===== config.mk =====
export PLATFORM = ihp-sg13g2
export DESIGN_NAME = ulpi_reg_access
export DESIGN_NICKNAME = d
export VERILOG_FILES = /design/src/rtl/ulpi_pkg.sv /design/src/rtl/ulpi_rxcmd_capture.sv /design/src/rtl/ulpi_reg_access.sv
export SDC_FILE = /design/constraint.sdc
export NUM_CORES = 1
export LEC_CHECK = 0
export BUFFER_PORTS_ARGS = -buffer_cell sg13g2_buf_2
export CORE_AREA = 18 18 138 117
export CTS_CLUSTER_SIZE = 7
export DETAILED_ROUTE_END_ITERATION = 6
export DIE_AREA = 0 0 156 135
export PLACE_DENSITY = 0.67
export SLEW_MARGIN = 40
export SYNTH_ARGS = -nofsm -noshare
export SYNTH_HDL_FRONTEND = slang
export SYNTH_HIERARCHICAL = 1
export SYNTH_SLANG_ARGS = --single-unit

===== constraint.sdc =====
create_clock -name clkout -period 1.6 [get_ports clkout]
set_input_delay 0.32 -clock clkout [delete_from_list [all_inputs] [get_ports clkout]]
set_output_delay 0.32 -clock clkout [all_outputs]
set_load 0.005 [all_outputs]

===== src/rtl/ulpi_pkg.sv =====
// Shared types and constants for the ULPI register access engine:
// FSM states, TX CMD prefixes, well-known PHY register addresses, RX CMD layout.
package ulpi_pkg;

    typedef enum logic [2:0] {
        HOLD,
        IDLE,
        TXCMD,
        WDATA,
        STP,
        RTURN,
        RDATA,
        WAITDIR
    } state_t;

    localparam logic [1:0] REGW = 2'b10;
    localparam logic [1:0] REGR = 2'b11;

    localparam logic [5:0] FUNC_CTRL = 6'h04;
    localparam logic [5:0] IFC_CTRL  = 6'h07;
    localparam logic [5:0] OTG_CTRL  = 6'h0A;

    // RX CMD byte layout: linestate[1:0], Vbus[3:2], RxEvent[5:4], ID[6], alt_int[7]
    localparam int RXCMD_LINESTATE_LSB = 0;
    localparam int RXCMD_VBUS_LSB      = 2;
    localparam int RXCMD_RXEVENT_LSB   = 4;
    localparam int RXCMD_ID_BIT        = 6;
    localparam int RXCMD_ALT_INT_BIT   = 7;

    function automatic logic [7:0] tx_cmd(input logic write, input logic [5:0] addr);
        return {(write ? REGW : REGR), addr};
    endfunction

endpackage


===== src/rtl/ulpi_rxcmd_capture.sv =====
// Tracks DIR turnaround and latches RX CMD bytes sent by the PHY while it owns the bus.
module ulpi_rxcmd_capture (
    input  logic       clkout,
    input  logic       rst,
    input  logic       enable,
    input  logic       ulpi_dir,
    input  logic       ulpi_nxt,
    input  logic [7:0] ulpi_data_in,
    output logic       rx_cmd_valid,
    output logic [7:0] rx_cmd
);

    logic       dir_prev_q, dir_prev_d;
    logic       valid_q, valid_d;
    logic [7:0] cmd_q, cmd_d;

    // A DIR=1 cycle only carries an RX CMD if DIR was already high last cycle.
    always_comb begin
        dir_prev_d = ulpi_dir;
        valid_d    = enable & ulpi_dir & dir_prev_q & ~ulpi_nxt;
        cmd_d      = valid_d ? ulpi_data_in : cmd_q;
    end

    always_ff @(posedge clkout or posedge rst) begin
        if (rst) begin
            dir_prev_q <= 1'b0;
            valid_q    <= 1'b0;
            cmd_q      <= 8'h00;
        end else begin
            dir_prev_q <= dir_prev_d;
            valid_q    <= valid_d;
            cmd_q      <= cmd_d;
        end
    end

    assign rx_cmd_valid = valid_q;
    assign rx_cmd       = cmd_q;

endmodule


===== src/rtl/ulpi_reg_access.sv =====
// ULPI link-side register access engine: single PHY register writes and reads,
// with RX CMD capture whenever the PHY owns the bus outside a register read.
module ulpi_reg_access
    import ulpi_pkg::*;
#(
    parameter int NXT_TIMEOUT = 255,
    parameter int RST_HOLD    = 16
) (
    input  logic       clkout,
    input  logic       rst,
    input  logic       ulpi_dir,
    input  logic       ulpi_nxt,
    input  logic [7:0] ulpi_data_in,
    output logic [7:0] ulpi_data_out,
    output logic       ulpi_data_oe,
    output logic       ulpi_stp,
    input  logic       req_valid,
    output logic       req_ready,
    input  logic       req_write,
    input  logic [5:0] req_addr,
    input  logic [7:0] req_wdata,
    output logic       rsp_valid,
    output logic       rsp_abort,
    output logic [7:0] rsp_rdata,
    output logic       rx_cmd_valid,
    output logic [7:0] rx_cmd
);

    localparam int HOLD_W = (RST_HOLD > 0) ? $clog2(RST_HOLD + 1) : 1;

    state_t              state_q, state_d;
    logic [HOLD_W-1:0]   hold_cnt_q, hold_cnt_d;
    logic [7:0]          to_cnt_q, to_cnt_d;
    logic                turn_seen_q, turn_seen_d;
    logic                write_q, write_d;
    logic [5:0]          addr_q, addr_d;
    logic [7:0]          wdata_q, wdata_d;
    logic                stp_q, stp_d;
    logic                drive_q, drive_d;
    logic [7:0]          data_out_q, data_out_d;
    logic                rsp_valid_q, rsp_valid_d;
    logic                rsp_abort_q, rsp_abort_d;
    logic [7:0]          rsp_rdata_q, rsp_rdata_d;
    logic                timeout_hit;
    logic                rx_enable;

    assign req_ready   = (state_q == IDLE) && !ulpi_dir;
    assign timeout_hit = (to_cnt_q + 8'd1) == 8'(NXT_TIMEOUT);

    // Pin outputs are computed from the next state so they line up with state_q.
    always_comb begin
        state_d     = state_q;
        hold_cnt_d  = hold_cnt_q;
        to_cnt_d    = to_cnt_q;
        turn_seen_d = 1'b0;
        write_d     = write_q;
        addr_d      = addr_q;
        wdata_d     = wdata_q;
        rsp_valid_d = 1'b0;
        rsp_abort_d = 1'b0;
        rsp_rdata_d = rsp_rdata_q;

        case (state_q)
            HOLD: begin
                if (hold_cnt_q == HOLD_W'(RST_HOLD)) begin
                    state_d = IDLE;
                end else begin
                    hold_cnt_d = hold_cnt_q + 1'b1;
                end
            end
            IDLE: begin
                if (req_valid && req_ready) begin
                    write_d  = req_write;
                    addr_d   = req_addr;
                    wdata_d  = req_wdata;
                    to_cnt_d = 8'd0;
                    state_d  = TXCMD;
                end
            end
            TXCMD: begin
                if (ulpi_dir) begin
                    rsp_valid_d = 1'b1;
                    rsp_abort_d = 1'b1;
                    state_d     = WAITDIR;
                end else if (ulpi_nxt) begin
                    to_cnt_d = 8'd0;
                    state_d  = write_q ? WDATA : RTURN;
                end else if (timeout_hit) begin
                    rsp_valid_d = 1'b1;
                    rsp_abort_d = 1'b1;
                    state_d     = STP;
                end else begin
                    to_cnt_d = to_cnt_q + 8'd1;
                end
            end
            WDATA: begin
                if (ulpi_dir) begin
                    rsp_valid_d = 1'b1;
                    rsp_abort_d = 1'b1;
                    state_d     = WAITDIR;
                end else if (ulpi_nxt) begin
                    rsp_valid_d = 1'b1;
                    state_d     = STP;
                end else if (timeout_hit) begin
                    rsp_valid_d = 1'b1;
                    rsp_abort_d = 1'b1;
                    state_d     = STP;
                end else begin
                    to_cnt_d = to_cnt_q + 8'd1;
                end
            end
            STP: begin
                state_d = IDLE;
            end
            RTURN: begin
                if (ulpi_dir) begin
                    state_d = RDATA;
                end else begin
                    rsp_valid_d = 1'b1;
                    rsp_abort_d = 1'b1;
                    state_d     = IDLE;
                end
            end
            RDATA: begin
                if (!ulpi_dir) begin
                    rsp_valid_d = 1'b1;
                    rsp_abort_d = 1'b1;
                    state_d     = IDLE;
                end else if (!ulpi_nxt) begin
                    rsp_rdata_d = ulpi_data_in;
                    rsp_valid_d = 1'b1;
                    state_d     = WAITDIR;
                end
            end
            WAITDIR: begin
                // DIR must be seen low for a turnaround cycle before the bus is ours again.
                if (!ulpi_dir) begin
                    if (turn_seen_q) begin
                        state_d = IDLE;
                    end else begin
                        turn_seen_d = 1'b1;
                    end
                end
            end
            default: begin
                state_d = HOLD;
            end
        endcase

        stp_d   = (state_d == HOLD) || (state_d == STP);
        drive_d = (state_d == IDLE) || (state_d == TXCMD) ||
                  (state_d == WDATA) || (state_d == STP);
        case (state_d)
            TXCMD:   data_out_d = tx_cmd(write_d, addr_d);
            WDATA:   data_out_d = wdata_d;
            default: data_out_d = 8'h00;
        endcase
    end

    always_ff @(posedge clkout or posedge rst) begin
        if (rst) begin
            state_q     <= HOLD;
            hold_cnt_q  <= '0;
            to_cnt_q    <= 8'd0;
            turn_seen_q <= 1'b0;
            write_q     <= 1'b0;
            addr_q      <= 6'h00;
            wdata_q     <= 8'h00;
            stp_q       <= 1'b1;
            drive_q     <= 1'b0;
            data_out_q  <= 8'h00;
            rsp_valid_q <= 1'b0;
            rsp_abort_q <= 1'b0;
            rsp_rdata_q <= 8'h00;
        end else begin
            state_q     <= state_d;
            hold_cnt_q  <= hold_cnt_d;
            to_cnt_q    <= to_cnt_d;
            turn_seen_q <= turn_seen_d;
            write_q     <= write_d;
            addr_q      <= addr_d;
            wdata_q     <= wdata_d;
            stp_q       <= stp_d;
            drive_q     <= drive_d;
            data_out_q  <= data_out_d;
            rsp_valid_q <= rsp_valid_d;
            rsp_abort_q <= rsp_abort_d;
            rsp_rdata_q <= rsp_rdata_d;
        end
    end

    // Releasing on DIR combinationally avoids a bus fight in the cycle the PHY takes over.
    assign ulpi_data_oe  = drive_q & ~ulpi_dir;
    assign ulpi_data_out = data_out_q;
    assign ulpi_stp      = stp_q;
    assign rsp_valid     = rsp_valid_q;
    assign rsp_abort     = rsp_abort_q;
    assign rsp_rdata     = rsp_rdata_q;

    assign rx_enable = (state_q != RTURN) && (state_q != RDATA);

    ulpi_rxcmd_capture u_rxcmd (
        .clkout       (clkout),
        .rst          (rst),
        .enable       (rx_enable),
        .ulpi_dir     (ulpi_dir),
        .ulpi_nxt     (ulpi_nxt),
        .ulpi_data_in (ulpi_data_in),
        .rx_cmd_valid (rx_cmd_valid),
        .rx_cmd       (rx_cmd)
    );

endmodule


* Word level (Yosys, flattened, before mapping)
Cells that the tools add are included.
** Operators by class
- Equal/unequal tests :: 19
- Multiplexer cells :: 42
- Add/subtract/negate cells :: 2
- Bitwise gates (word level) :: 7
- Reductions and logical operators :: 16
** Operators by type and width (count)
- $mux 8 :: 8
- $mux 3 :: 13
- $pmux 3 s8 :: 1
- $pmux 8 s3 :: 1
- $pmux 8 s2 :: 1
- $eq 3x3->1 const B :: 5
- $mux 1 :: 14
- $eq 3x2->1 const B :: 4
- $mux 6 :: 2
- $add 8x1->8 const B :: 1
- $eq 8x8->1 const B :: 1
- $eq 3x1->1 const B :: 2
- $logic_not 3->1 :: 2
- $ne 2x2->1 const B :: 3
- $ne 3x3->1 const B :: 2
- $add 5x1->5 const B :: 1
- $eq 5x5->1 const B :: 1
- $reduce_and 5->1 :: 1
- $and 1x1->1 :: 4
- $logic_or 1x1->1 :: 4
- $pmux 1 s4 :: 1
- $reduce_or 2->1 :: 2
- $logic_and 1x1->1 :: 3
- $not 1->1 :: 3
- 6 further kinds :: 6
** Word-level totals
- Register bits after elaboration :: 62
- Bits of input ports :: 28
- Word-level logic and storage cells :: 102

* Longest topological paths before layout
Gate-level depths: netlist of the first run.
- Depth in word-level cells :: 10
- Gate-level depth with buffers :: 9

* Modules after synthesis
Netlist of the first run, hierarchy kept.
** Modules (own cells, without submodules)
- ulpi_reg_access :: sequential area each 2547.4 um^2, instances 1, area an instance 4349.0 um^2, cells each 218
- ulpi_rxcmd_capture :: sequential area each 489.9 um^2, instances 1, area an instance 678.6 um^2, cells each 23

* Least setup slack after synthesis of the first run
Ideal clock, no wire load.
- Path type :: register to register
- Start point :: register to_cnt_q[1]
- End point :: register data_out_q[6] (netlist: ulpi_data_out[6])
- Data required time :: 1.473 ns
- Stages on the path, launching flop included :: 9
- Slack :: 0.411 ns
- Arrival time :: 1.062 ns
- Cells stage by stage :: dfrbpq_1 > and3_2 > and4_2 > o21ai_1 > a221oi_1 > buf_2 > buf_8 > nand3_1 > a21oi_1
** Between the ends
- Longest elaborated chain between the ends :: 8
- Elaborated cells between the ends (all ways) :: 11
- Classes of those cells :: 1 x add/sub; 3 x eq/ne; 7 x mux
** RTL lines
- start, declared :: RTL line ulpi_reg_access.sv:33 : logic [7:0] to_cnt_q, to_cnt_d;
- start signal, assigned :: RTL line ulpi_reg_access.sv:178 : to_cnt_q <= to_cnt_d;
- $add 8x1->8 (*) :: RTL line ulpi_reg_access.sv:48 : assign timeout_hit = (to_cnt_q + 8'd1) == 8'(NXT_TIMEOUT);
- $eq 8x8->1 (*) :: RTL line ulpi_reg_access.sv:48
- $mux 3 (*) :: RTL line ulpi_reg_access.sv:88, ulpi_reg_access.sv:104
- $mux 3 (on tied branches) :: RTL line ulpi_reg_access.sv:101, ulpi_reg_access.sv:85
- $mux 3 (on tied branches) :: RTL line ulpi_reg_access.sv:97, ulpi_reg_access.sv:81
- $pmux 3 s8 (*) :: RTL line ulpi_reg_access.sv:63 : case (state_q)
- $eq 3x2->1 :: RTL line ulpi_reg_access.sv:153 : case (state_d)
- $pmux 8 s2 (*) :: RTL line ulpi_reg_access.sv:153
- via data_out_d[6] :: RTL line ulpi_reg_access.sv:40 : logic [7:0] data_out_q, data_out_d;
- end signal, assigned :: RTL line ulpi_reg_access.sv:185 : data_out_q <= data_out_d;
- end, declared :: RTL line ulpi_reg_access.sv:40
The timed path passes the listed nets; every way through them passes the cells marked *.
A chain may end at the register's enable or synchronous reset.

* Final worst setup path of the first run
Same ends and word-level chain as after synthesis.

==> results of run 1 <==
==> critical path, stage by stage, from the launching register on <==
cell      delay (ps)
dfrbpq_1         210
and3_2           170
and4_2           220
o21ai_1           80
a221oi_1         190
buf_1            200
nand3_1          100
a21oi_1           80
==> sequential cells by signal, summed over array words and instances (netlist names) <==
name                  flops
wdata_q                   8
u_rxcmd/rx_cmd_valid      1
hold_cnt_q                5
rsp_abort                 1
ulpi_stp                  1
drive_q                   1
to_cnt_q                  8
turn_seen_q               1
state_q                   3
write_q                   1
addr_q                    6
u_rxcmd/rx_cmd            8
rsp_valid                 1
ulpi_data_out             8
rsp_rdata                 8
u_rxcmd/dir_prev_q        1
==> cell families after synthesis <==
kind of cell / share of synthesized area [%]
AOI/OAI and AO/OA: 5.95
DFF: 60.4
buffers and inverters: 4.62
xor gates and xnor gates: 3.18
muxes: 10.9
and+or+nand+nor: 15.0
==> power groups by stage <==
stage / registers (mW) / logic [mW] / clock network, mW
2_1_floorplan: 3.04 / 0.879 / 0
3_3_place_gp: 3.08 / 1.21 / 0
3_5_place_dp: 3.08 / 1.22 / 0
4_1_cts: 3.07 / 1.23 / 1.18
5_1_grt: 3.11 / 1.38 / 1.25
6_report: 3.06 / 1.23 / 1.16
==> metrics by stage <==
step | std cells | instance area [um^2]
global placement | 311 | 5600
detailed placement | 311 | 5600
global route | 330 | 6000
CTS | 330 | 6000
floorplan | 241 | 5030
finish | 330 | 6000
==> cells in the final DEF, fill, tap and decap left out, types with 2 or more instances in the layout <==
cell      netlist  layout
buf_2           1      60
nor2_1         20      20
xnor2_1         4       4
dfrbpq_1       62      62
nor4_1          2       2
nand4_1         3       3
a21o_1          2       2
a221oi_1        2       2
mux2_1         29      29
nand2_1        18      18
inv_2           3       3
nor3_1          5       5
inv_1           9      11
buf_1           2      17
nand3_1        11      11
buf_4           3       2
xor2_1          7       7
and2_1          6       6
nor2b_1         3       3
a22oi_1         2       2
a21oi_1        12      12
buf_8           4      18
nand2b_1       12      12
o21ai_1        11      11
==> worst paths after layout <==
| kind | startpoint | to | slack, ps | depth (start not counted) |
|---|---|---|---|---|
| hold / removal | req_write | write_q | 180 | 3 |
| max in group asynchronous | rst | hold_cnt_q[2] | 920 | 4 |
| hold reg to reg | hold_cnt_q[4] | hold_cnt_q[4] | 280 | 1 |
| setup reg to reg | to_cnt_q[1] | ulpi_data_out[6] | 220 | 7 |
| setup / recovery | to_cnt_q[1] | ulpi_data_out[6] | 220 | 7 |
| min in group asynchronous | rst | u_rxcmd/rx_cmd[1] | 240 | 2 |
==> per-layer routing <==
layer | vias up | track usage [%] | part of all wire [%]
Metal5 | - | 0 | 0
Metal3 | 39 | 10.5 | 50
Metal4 | 0 | 0 | 2.4
Metal2 | 884 | 13.0 | 48
Metal1 | 1049 | - | -
==> cell type report <==
class | instances | area, um^2
Fill cell | 609 | 5300
Sequential cell | 62 | 3040
Multi-Input combinational cell | 157 | 1760
Timing Repair Buffer | 80 | 729
Clock buffer | 17 | 392
Inverter | 12 | 70.8
Clock inverter | 2 | 10.9
==> metrics.md, run 1 <==
| Metric | Value |
|---|---|
| Max VDD drop | `about 0.0098 V` |
| Antenna violations before repair | `0` |
| Vias per cell | `5.98` |
| MaxCap Viol Count | `0` |
| IO Port Bufs | `57` |
| RSZ-0062 raised after global routing | `no` |
| CTS Sinks | `62` |
| Seq cells post-synth | `62` |
| Critical path arrival | `~1600 ps` |
| CP required | `roughly 1800 ps` |
| Worst Setup End Kind | `flop` |
| Wire length on Metal4 | `~200 um` |
| Final hold violation count | `0` |
| Hold slack final | `183 ps` |
| Wl on Metal2 | `between 4 and 5 mm` |
| Detailed Place HPWL | `between 6 and 7 mm` |
| CTS resizes | `0` |
| Part of the power in the clock network | `a little over a fifth` |
| Top post-synthesis cells by count | `62 x dfrbpq_1, 29 x mux2_1, 20 x nor2_1, 18 x nand2_1` |
| Post-synth top area share | `60.4%` |
| Yosys top cell by area | `dfrbpq_1` |
| Antenna Violating Nets Remaining | `0` |
| Clock latency on the worst-skew pair | `between 300 and 400 ps` |
| Clk buf depth | `2` |
| Number of global-route vias before repair | `~2100` |
| Initial Util | `between 40% and 50%` |
| CTS Root Cell | `buf_4` |
| H-tree levels | `4` |
| Fin. max-slew vios | `0` |
| Total power draw | `about 5.4 mW` |
| Time the worst path needs with I/O delays and setup | `1380 ps` |
| Period utilization | `a little under nine tenths` |
| Peak fanout along the critical path | `8` |
| Psw | `between 1 and 1.5 mW` |
| Post-CTS setup buffers | `0` |
| RD Place Congestion | `around 0.49` |
| Max-fanout violation count | `1` |
| # hold bufs at CTS | `0` |
| Drt drc | `0` |
| Die Wd | `~160 um` |
| Nets@finish | `358` |
| Yosys cell types | `32` |
| Min-Delay Path Class | `input port to flop` |
| Cts bufs inserted | `17` |
| Synth Instances | `roughly 240` |
| Top-count cell post-synth | `dfrbpq_1` |
| Synth top area cells | `dfrbpq_1 60%, mux2_1 10%, nor2_1 2.9%, nand2_1 2.6%, a21oi_1 2.2%` |
| Die H | `approximately 140 um` |
| Routed vias | `1972` |
| Starting DRT DRC Count | `approximately 130` |
| Reg power frac | `between 50% and 60%` |
| Int Power | `~4.3 mW` |
| Final worst slack | `between 200 and 250 ps` |
| P&R area growth vs syn | `19.3%` |
| Final setup violation count | `0` |
| CTS tree | `built` |
| GRT Util Overall | `between 5 and 6%` |
| Setup slack after placement | `around 110 ps` |
| Antenna fix cells | `0` |
| GR Overflow Total | `0` |
| WL final | `between 8 and 9 mm` |
| Max Clk Rate | `0.727 GHz` |
| Core ar. | `about 0.011 mm^2` |
| Failing checks | `max-fanout violations` |
| Combinational power share | `about 23%` |
| First-pass DRT Iterations | `4` |
| Cell Area, Synth | `~0.0050 mm^2` |
| Slew of the pin with the lowest slew margin | `341 ps` |
| Clk_skew | `3.32 ps` |
| Power Dens Cells | `about 910 mW/mm^2` |
| Syn_nets | `around 270` |
| Net Sw Frac | `21.7%` |
| Row cnt | `25` |
| CP Class | `flop to flop` |
| CP startpoint kind | `flop` |
| Metal3 wire length | `4.27 mm` |
| Setup TNS | `0 ps` |
| Inserted tap cell count | `0` |
| I/O Pins | `58` |
| Syn Area/Cell | `approximately 21 um^2` |
| Largest net degree at the start of global routing | `17` |
| Share of cells above drive strength 1 | `27.3%` |
| P_leak | `around 370 nW` |
| Drt wl/cell | `~26 um` |
| Synth warn | `4` |
| Final core occ | `around 53%` |
| Worst-path clk slew | `about 30 ps` |
| Top FF cell, synth | `dfrbpq_1` |
| Rel. slew slack | `between 80% and 90%` |
| Sequential element share of the synthesized area | `between 60% and 70%` |
| Die area | `roughly 0.021 mm^2` |
| Outcome | `finished with violations` |
| First-pass GRT wire length | `between 10 and 15 mm` |
No activity file was read; power rests on OpenSTA's default activity.
==> run 2, diff against run 1 <==
--- a/config.mk
+++ b/config.mk
@@ -5,12 +5,11 @@
 export SDC_FILE = /design/constraint.sdc
 export NUM_CORES = 1
 export LEC_CHECK = 0
-export BUFFER_PORTS_ARGS = -buffer_cell sg13g2_buf_2
-export CORE_AREA = 18 18 138 117
+export BUFFER_PORTS_ARGS = -buffer_cell sg13g2_buf_4
+export CORE_AREA = 18 18 145 123
 export CTS_CLUSTER_SIZE = 7
 export DETAILED_ROUTE_END_ITERATION = 6
-export DIE_AREA = 0 0 156 135
-export PLACE_DENSITY = 0.67
+export DIE_AREA = 0 0 163 141
 export SLEW_MARGIN = 40
 export SYNTH_ARGS = -nofsm -noshare
 export SYNTH_HDL_FRONTEND = slang
==> metrics.md, run 2 (synthesis gave the netlist of run 1 again) <==
| Metric | Value |
|---|---|
| WL final | `8.79 mm (+3.1%)` |
| Starting DRT DRC Count | `85 (-33%)` |
| First-pass GRT wire length | `14.0 mm (+4.3%)` |
| P&R area growth vs syn | `24.7%` |
| H-tree levels | `4 (unchanged)` |
| Core ar. | `0.0129 mm^2 (+15%)` |
| Vias per cell | `5.91 (-1.0%)` |
| Max Clk Rate | `0.717 GHz (-1.3%)` |
| Max-fanout violation count | `1 (unchanged)` |
| Share of cells above drive strength 1 | `26.7% (-0.53 points)` |
| Row cnt | `27 (+8.0%)` |
| Final setup violation count | `0 (unchanged)` |
| # hold bufs at CTS | `0 (unchanged)` |
| Drt wl/cell | `26.7 um (+3.4%)` |
| Inserted tap cell count | `0 (unchanged)` |
| Critical path arrival | `1600 ps (+30 ps)` |
| Initial Util | `38.9% (-5.6 points)` |
| R2R setup slack | `210 ps (-20 ps)` |
| Die area | `0.0230 mm^2 (+9.1%)` |
| Most frequent cells in the layout | `62 x dfrbpq_1, 59 x buf_4, 29 x mux2_1` |
| Largest net degree at the start of global routing | `17 (unchanged)` |
| Worst-path clk slew | `30 ps (about the same)` |
| Antenna violations before repair | `0 (unchanged)` |
| Layout Cells excl Fill | `329 (-0.30%)` |
| Final hold violation count | `0 (unchanged)` |
| Outcome | `finished with violations` |
| Most common cell after layout, fill and taps aside | `dfrbpq_1` |
| Failing checks | `max-fanout violations` |
| Clk buf depth | `2 (unchanged)` |
| Period utilization | `87.1% (+1.1 points)` |
| CTS Root Cell | `buf_4` |
| Setup TNS | `0 ps (unchanged)` |
| Worst Setup End Kind | `flop` |
| Rel. slew slack | `86.2% (-0.17 points)` |
| Hold slack final | `170 ps (-13.3 ps)` |
| CTS Sinks | `62 (unchanged)` |
| RD Place Congestion | `0.510 (+3.9%)` |
| Total power draw | `5.59 mW (+2.7%)` |
| IO Port Bufs | `57 (unchanged)` |
| Placed Area | `0.00587 mm^2 (+4.8%)` |
| Power Dens Cells | `892 mW/mm^2 (-1.8%)` |
| GRT Util Overall | `5.59% (-0.22 points)` |
| Post-CTS setup buffers | `0 (unchanged)` |
| I/O Pins | `58 (unchanged)` |
| Antenna Violating Nets Remaining | `0 (unchanged)` |
| Fin. max-slew vios | `0 (unchanged)` |
| Drt drc | `0 (unchanged)` |
| Die Wd | `163 um (+4.5%)` |
| MaxCap Viol Count | `0 (unchanged)` |
| Time the worst path needs with I/O delays and setup | `1390 ps (+17.9 ps)` |
| CP startpoint kind | `flop` |
| Peak fanout along the critical path | `8 (unchanged)` |
| CTS tree | `built` |
| First-pass DRT Iterations | `4 (unchanged)` |
| Final instance area | `0.00627 mm^2 (+4.5%)` |
| Inst Count DP | `310 (-0.32%)` |
| Max VDD drop | `0.0176 V (+79%)` |
| Clk_skew | `4.22 ps (+0.899 ps)` |
| Clock latency on the worst-skew pair | `330 ps (about the same)` |
| RSZ-0062 raised after global routing | `no` |
| Detailed Place HPWL | `6.70 mm (+2.9%)` |
| Nets@finish | `357 (-0.28%)` |
| Routed vias | `1946 (-1.3%)` |
| Slew of the pin with the lowest slew margin | `345 ps (+4.16 ps)` |
| CP Class | `flop to flop` |
| P_leak | `461 nW (+24%)` |
| Final worst slack | `206 ps (-17.9 ps)` |
| Setup slack after placement | `153 ps (+43.8 ps)` |
| Number of global-route vias before repair | `2141 (+0.47%)` |
| CP required | `1810 ps (+20 ps)` |
| Min-Delay Path Class | `input port to flop` |
| Die H | `141 um (+4.4%)` |
| Final core occ | `48.5% (-4.6 points)` |
| GR Overflow Total | `0 (unchanged)` |
| Antenna fix cells | `0 (unchanged)` |
| Cts bufs inserted | `17 (unchanged)` |
| CTS resizes | `0 (unchanged)` |
## run 2: cell types whose count changed in the layout (fill, tap and decap cells not counted)
cell	before	now
buf_1	17	18
buf_2	60	3
buf_4	2	59
buf_8	18	16
## run 2: layer usage
layer	routed length, um	vias to the layer above	track usage [%]	part of all wire, %
Metal1	-	1047	-	-
Metal2	3980	881	11.7	45
Metal3	4720	18	10.7	54
Metal4	92	0	0	1.0
Metal5	0	-	0	0
## run 2: power by group
part	switching [mW]	internal (mW)
registers	0.181	2.89
clock network	0.426	0.756
logic	0.610	0.736
## run 2: area by class of cell
class,instances,area [um^2]
Multi-Input combinational cell,157,1760
Clock inverter,2,10.9
Timing Repair Buffer,79,1000
Sequential cell,62,3040
Fill cell,731,6660
Inverter,12,70.8
Clock buffer,17,392
## run 2: worst paths after layout
path / startpoint / end / depth (start not counted)
setup / recovery: to_cnt_q[1] / ulpi_data_out[6] / 7
hold / removal: req_write / write_q / 3
setup reg to reg: to_cnt_q[1] / ulpi_data_out[6] / 7
hold reg to reg: hold_cnt_q[4] / hold_cnt_q[4] / 1
max in group asynchronous: rst / ulpi_data_out[6] / 4
min in group asynchronous: rst / u_rxcmd/rx_cmd[3] / 2
## run 2: critical path, stage by stage, from the launching register on
cell      delay (ps)
dfrbpq_1         210
and3_2           180
and4_2           230
o21ai_1           70
a221oi_1         200
buf_1            200
nand2b_1         100
a21oi_1           60
==> run 3, diff against run 2 <==
--- a/config.mk
+++ b/config.mk
@@ -5,6 +5,7 @@
 export SDC_FILE = /design/constraint.sdc
 export NUM_CORES = 1
 export LEC_CHECK = 0
+export ABC_AREA = 1
 export BUFFER_PORTS_ARGS = -buffer_cell sg13g2_buf_4
 export CORE_AREA = 18 18 145 123
 export CTS_CLUSTER_SIZE = 7
==> constraint.sdc (replaced) <==
create_clock -name clkout -period 1.4 [get_ports clkout]
set_input_delay 0.28 -clock clkout [delete_from_list [all_inputs] [get_ports clkout]]
set_output_delay 0.28 -clock clkout [all_outputs]
set_load 0.005 [all_outputs]
==> metrics.md, run 3 <==
| Metric | Value |
|---|---|
| Final worst slack | `109 ps (-96.8 ps)` |
| Starting DRT DRC Count | `106 (+25%)` |
| Max incr delay on CP | `220 ps (about the same)` |
| Initial Util | `39.2% (+0.36 points)` |
| Detailed Place HPWL | `7.02 mm (+4.8%)` |
| Yosys cell types | `25 (-22%)` |
| IO Port Bufs | `57 (unchanged)` |
| Setup slack after placement | `19.1 ps (-134 ps)` |
| Share of cells above drive strength 1 | `29.8% (+3.1 points)` |
| Fin. max-slew vios | `0 (unchanged)` |
| Final hold violation count | `0 (unchanged)` |
| Final setup violation count | `0 (unchanged)` |
| Clock latency on the worst-skew pair | `320 ps (about the same)` |
| Most used cell, CP | `nand2_1` |
| # hold bufs at CTS | `0 (unchanged)` |
| CP Class | `flop to flop` |
| CP top delay family | `simple AND/OR/NAND/NOR gates` |
| Max VDD drop | `0.0187 V (+6.1%)` |
| Synth warn | `4 (unchanged)` |
| Cts bufs inserted | `17 (unchanged)` |
| Top post-synthesis cells by count | `62 x dfrbpq_1, 55 x nand2_1, 25 x inv_1, 24 x nor2_1, 21 x mux2_1` |
| Antenna Violating Nets Remaining | `0 (unchanged)` |
| Number of global-route vias before repair | `2284 (+6.7%)` |
| First-pass DRT Iterations | `5 (+1)` |
| Setup TNS | `0 ps (unchanged)` |
| Clk buf depth | `2 (unchanged)` |
| GRT Util Overall | `5.67% (+0.082 points)` |
| Inserted tap cell count | `0 (unchanged)` |
| MaxCap Viol Count | `0 (unchanged)` |
| WL final | `9.01 mm (+2.5%)` |
| CTS Sinks | `62 (unchanged)` |
| Cell Chain, Critical Path | `nand3_1, nand2_1, nand2_1, nand2_2, nand2_1, nor2_1, nor2_1, nor2_2, buf_8, nand4_1, nand2_1` |
| Syn Area/Cell | `18.5 um^2 (-11%)` |
| Min-Delay Path Class | `input port to flop` |
| First-pass GRT wire length | `14.4 mm (+2.8%)` |
| Peak fanout along the critical path | `8 (unchanged)` |
| Drt wl/cell | `23.8 um (-11%)` |
| Time the worst path needs with I/O delays and setup | `1290 ps (-103 ps)` |
| Slew of the pin with the lowest slew margin | `273 ps (-72.5 ps)` |
| Row cnt | `27 (unchanged)` |
| Nets@finish | `407 (+14%)` |
| Power Dens Cells | `1010 mW/mm^2 (+13%)` |
| GR Overflow Total | `0 (unchanged)` |
| P&R area growth vs syn | `29.9%` |
| RD Place Congestion | `0.510 (about the same)` |
| Vias per cell | `5.69 (-3.8%)` |
| Synth Instances | `274 (+14%)` |
| Failing checks | `max-fanout violations` |
| Core ar. | `0.0129 mm^2 (unchanged)` |
| Die H | `141 um (unchanged)` |
| Die Wd | `163 um (unchanged)` |
| Sequential element share of the synthesized area | `59.8% (-0.56 points)` |
| Seq cells post-synth | `62 (unchanged)` |
| CP startpoint kind | `flop` |
| Cell Area, Synth | `0.00507 mm^2 (+0.94%)` |
| Hold slack final | `114 ps (-56.4 ps)` |
| Top-count cell post-synth | `dfrbpq_1` |
| Slowest cell on the critical path | `dfrbpq_1` |
| I/O Pins | `58 (unchanged)` |
| Max Clk Rate | `0.775 GHz (+8.0%)` |
| Max-fanout violation count | `1 (unchanged)` |
| Most common cell after layout, fill and taps aside | `dfrbpq_1` |
| Placed Area | `0.00611 mm^2 (+4.2%)` |
| Drt drc | `0 (unchanged)` |
| Worst Setup End Kind | `flop` |
| RSZ-0062 raised after global routing | `yes` |
| Antenna violations before repair | `0 (unchanged)` |
| Rel. slew slack | `89.1% (+2.9 points)` |
| CTS tree | `built` |
| Synth top area cells | `dfrbpq_1 60%, nand2_1 7.9%, mux2_1 7.5%, nand4_1 3.4%, nor2_1 3.4%` |
| Critical path arrival | `1500 ps (-100 ps)` |
| CP bufs+invs | `1 (unchanged)` |
| H-tree levels | `4 (unchanged)` |
| CP required | `1610 ps (-200 ps)` |
| P_leak | `444 nW (-3.9%)` |
| Largest net degree at the start of global routing | `17 (unchanged)` |
| Syn_nets | `302 (+12%)` |
| Top FF cell, synth | `dfrbpq_1` |
| Outcome | `finished with violations` |
| Clk_skew | `2.79 ps (-1.43 ps)` |
| CTS Root Cell | `buf_4` |
| Routed vias | `2157 (+11%)` |
| Yosys top cell by area | `dfrbpq_1` |
| Most frequent cells in the layout | `61 x dfrbpq_1, 58 x buf_4, 54 x nand2_1` |
| Worst-path clk slew | `30 ps (about the same)` |
| Final instance area | `0.00659 mm^2 (+5.2%)` |
| Period utilization | `92.2% (+5.1 points)` |
| Antenna fix cells | `0 (unchanged)` |
| Post-synth top area share | `59.8% (-0.56 points)` |
| Die area | `0.0230 mm^2 (unchanged)` |
[run 3: changes by cell type in the layout (fill, tap and decap cells not counted), sizes merged, moves of 6 or more]
cell / delta
and2: -6
buf: +12
inv: +15
mux2: -9
nand2: +46
nand2b: -8
nand4: +13
nor2: +7
nor3: +7
[run 3: path summary, 6_finish.rpt]
kind | slack (ps) | cells past startpoint | startpoint | endpoint
setup / recovery | 110 | 11 | to_cnt_q[1] | ulpi_data_out[2]
hold / removal | 110 | 2 | ulpi_dir | turn_seen_q
setup reg to reg | 110 | 11 | to_cnt_q[1] | ulpi_data_out[2]
hold reg to reg | 280 | 1 | hold_cnt_q[4] | hold_cnt_q[4]
max in group asynchronous | 750 | 3 | rst | to_cnt_q[3]
min in group asynchronous | 200 | 2 | rst | u_rxcmd/rx_cmd[2]
[run 3: report_power, final]
group / internal (mW) / switching (mW)
Clock: 0.862 / 0.480
Sequential: 3.34 / 0.201
Combinational: 0.910 / 0.841
[run 3: layout make-up]
type / instances / area [um^2]
sequential: 62 / 3040
fill: 736 / 6340
timing repair buffer: 91 / 1170
clock buffer: 17 / 392
multi-input combinational: 180 / 1820
inverter: 27 / 158
clock inverter: 2 / 10.9
[run 3: cell families (layout without fill, tap and decap cells)]
family | count (synthesis) | in the layout | synth area share (%)
and+or+nand+nor | 136 | 136 | 23.2
DFF | 62 | 62 | 59.8
buffers and inverters | 32 | 137 | 4.50
muxes | 21 | 21 | 7.51
AOI/OAI and AO/OA | 18 | 18 | 3.54
xor gates and xnor gates | 5 | 5 | 1.43
[run 3: routing by layer]
metal / global-route usage (%) / wire, um / vias up
Metal2: 13.5 / 4300 / 946
Metal4: 0 / 317 / 0
Metal3: 9.60 / 4390 / 43
Metal1: - / - / 1168
Metal5: 0 / 0 / -
[run 3: worst reg2reg max path: stages, from the launching register on]
cell and delay [ps]:
dfrbpq_1 220, nand3_1 120, nand2_1 50, nand2_1 70, nand2_2 60, nand2_1 90, nor2_1 80, nor2_1 50
nor2_2 140, buf_8 120, nand4_1 110, nand2_1 60
[run 3: repair_timing]
item,CTS,global route
setup buffers,0,8
endpoints found under the setup margin,0,13
resized for setup,0,8
[run 3: metrics by stage]
stage          utilization [%]  cells  power [mW]
4_1_cts                   50.4    371        6.63
6_report                  51.0    379        6.63
3_5_place_dp              47.3    352        5.26
2_1_floorplan                -    274        4.50
3_3_place_gp              47.3    352        5.25
5_1_grt                   51.0    379        7.01
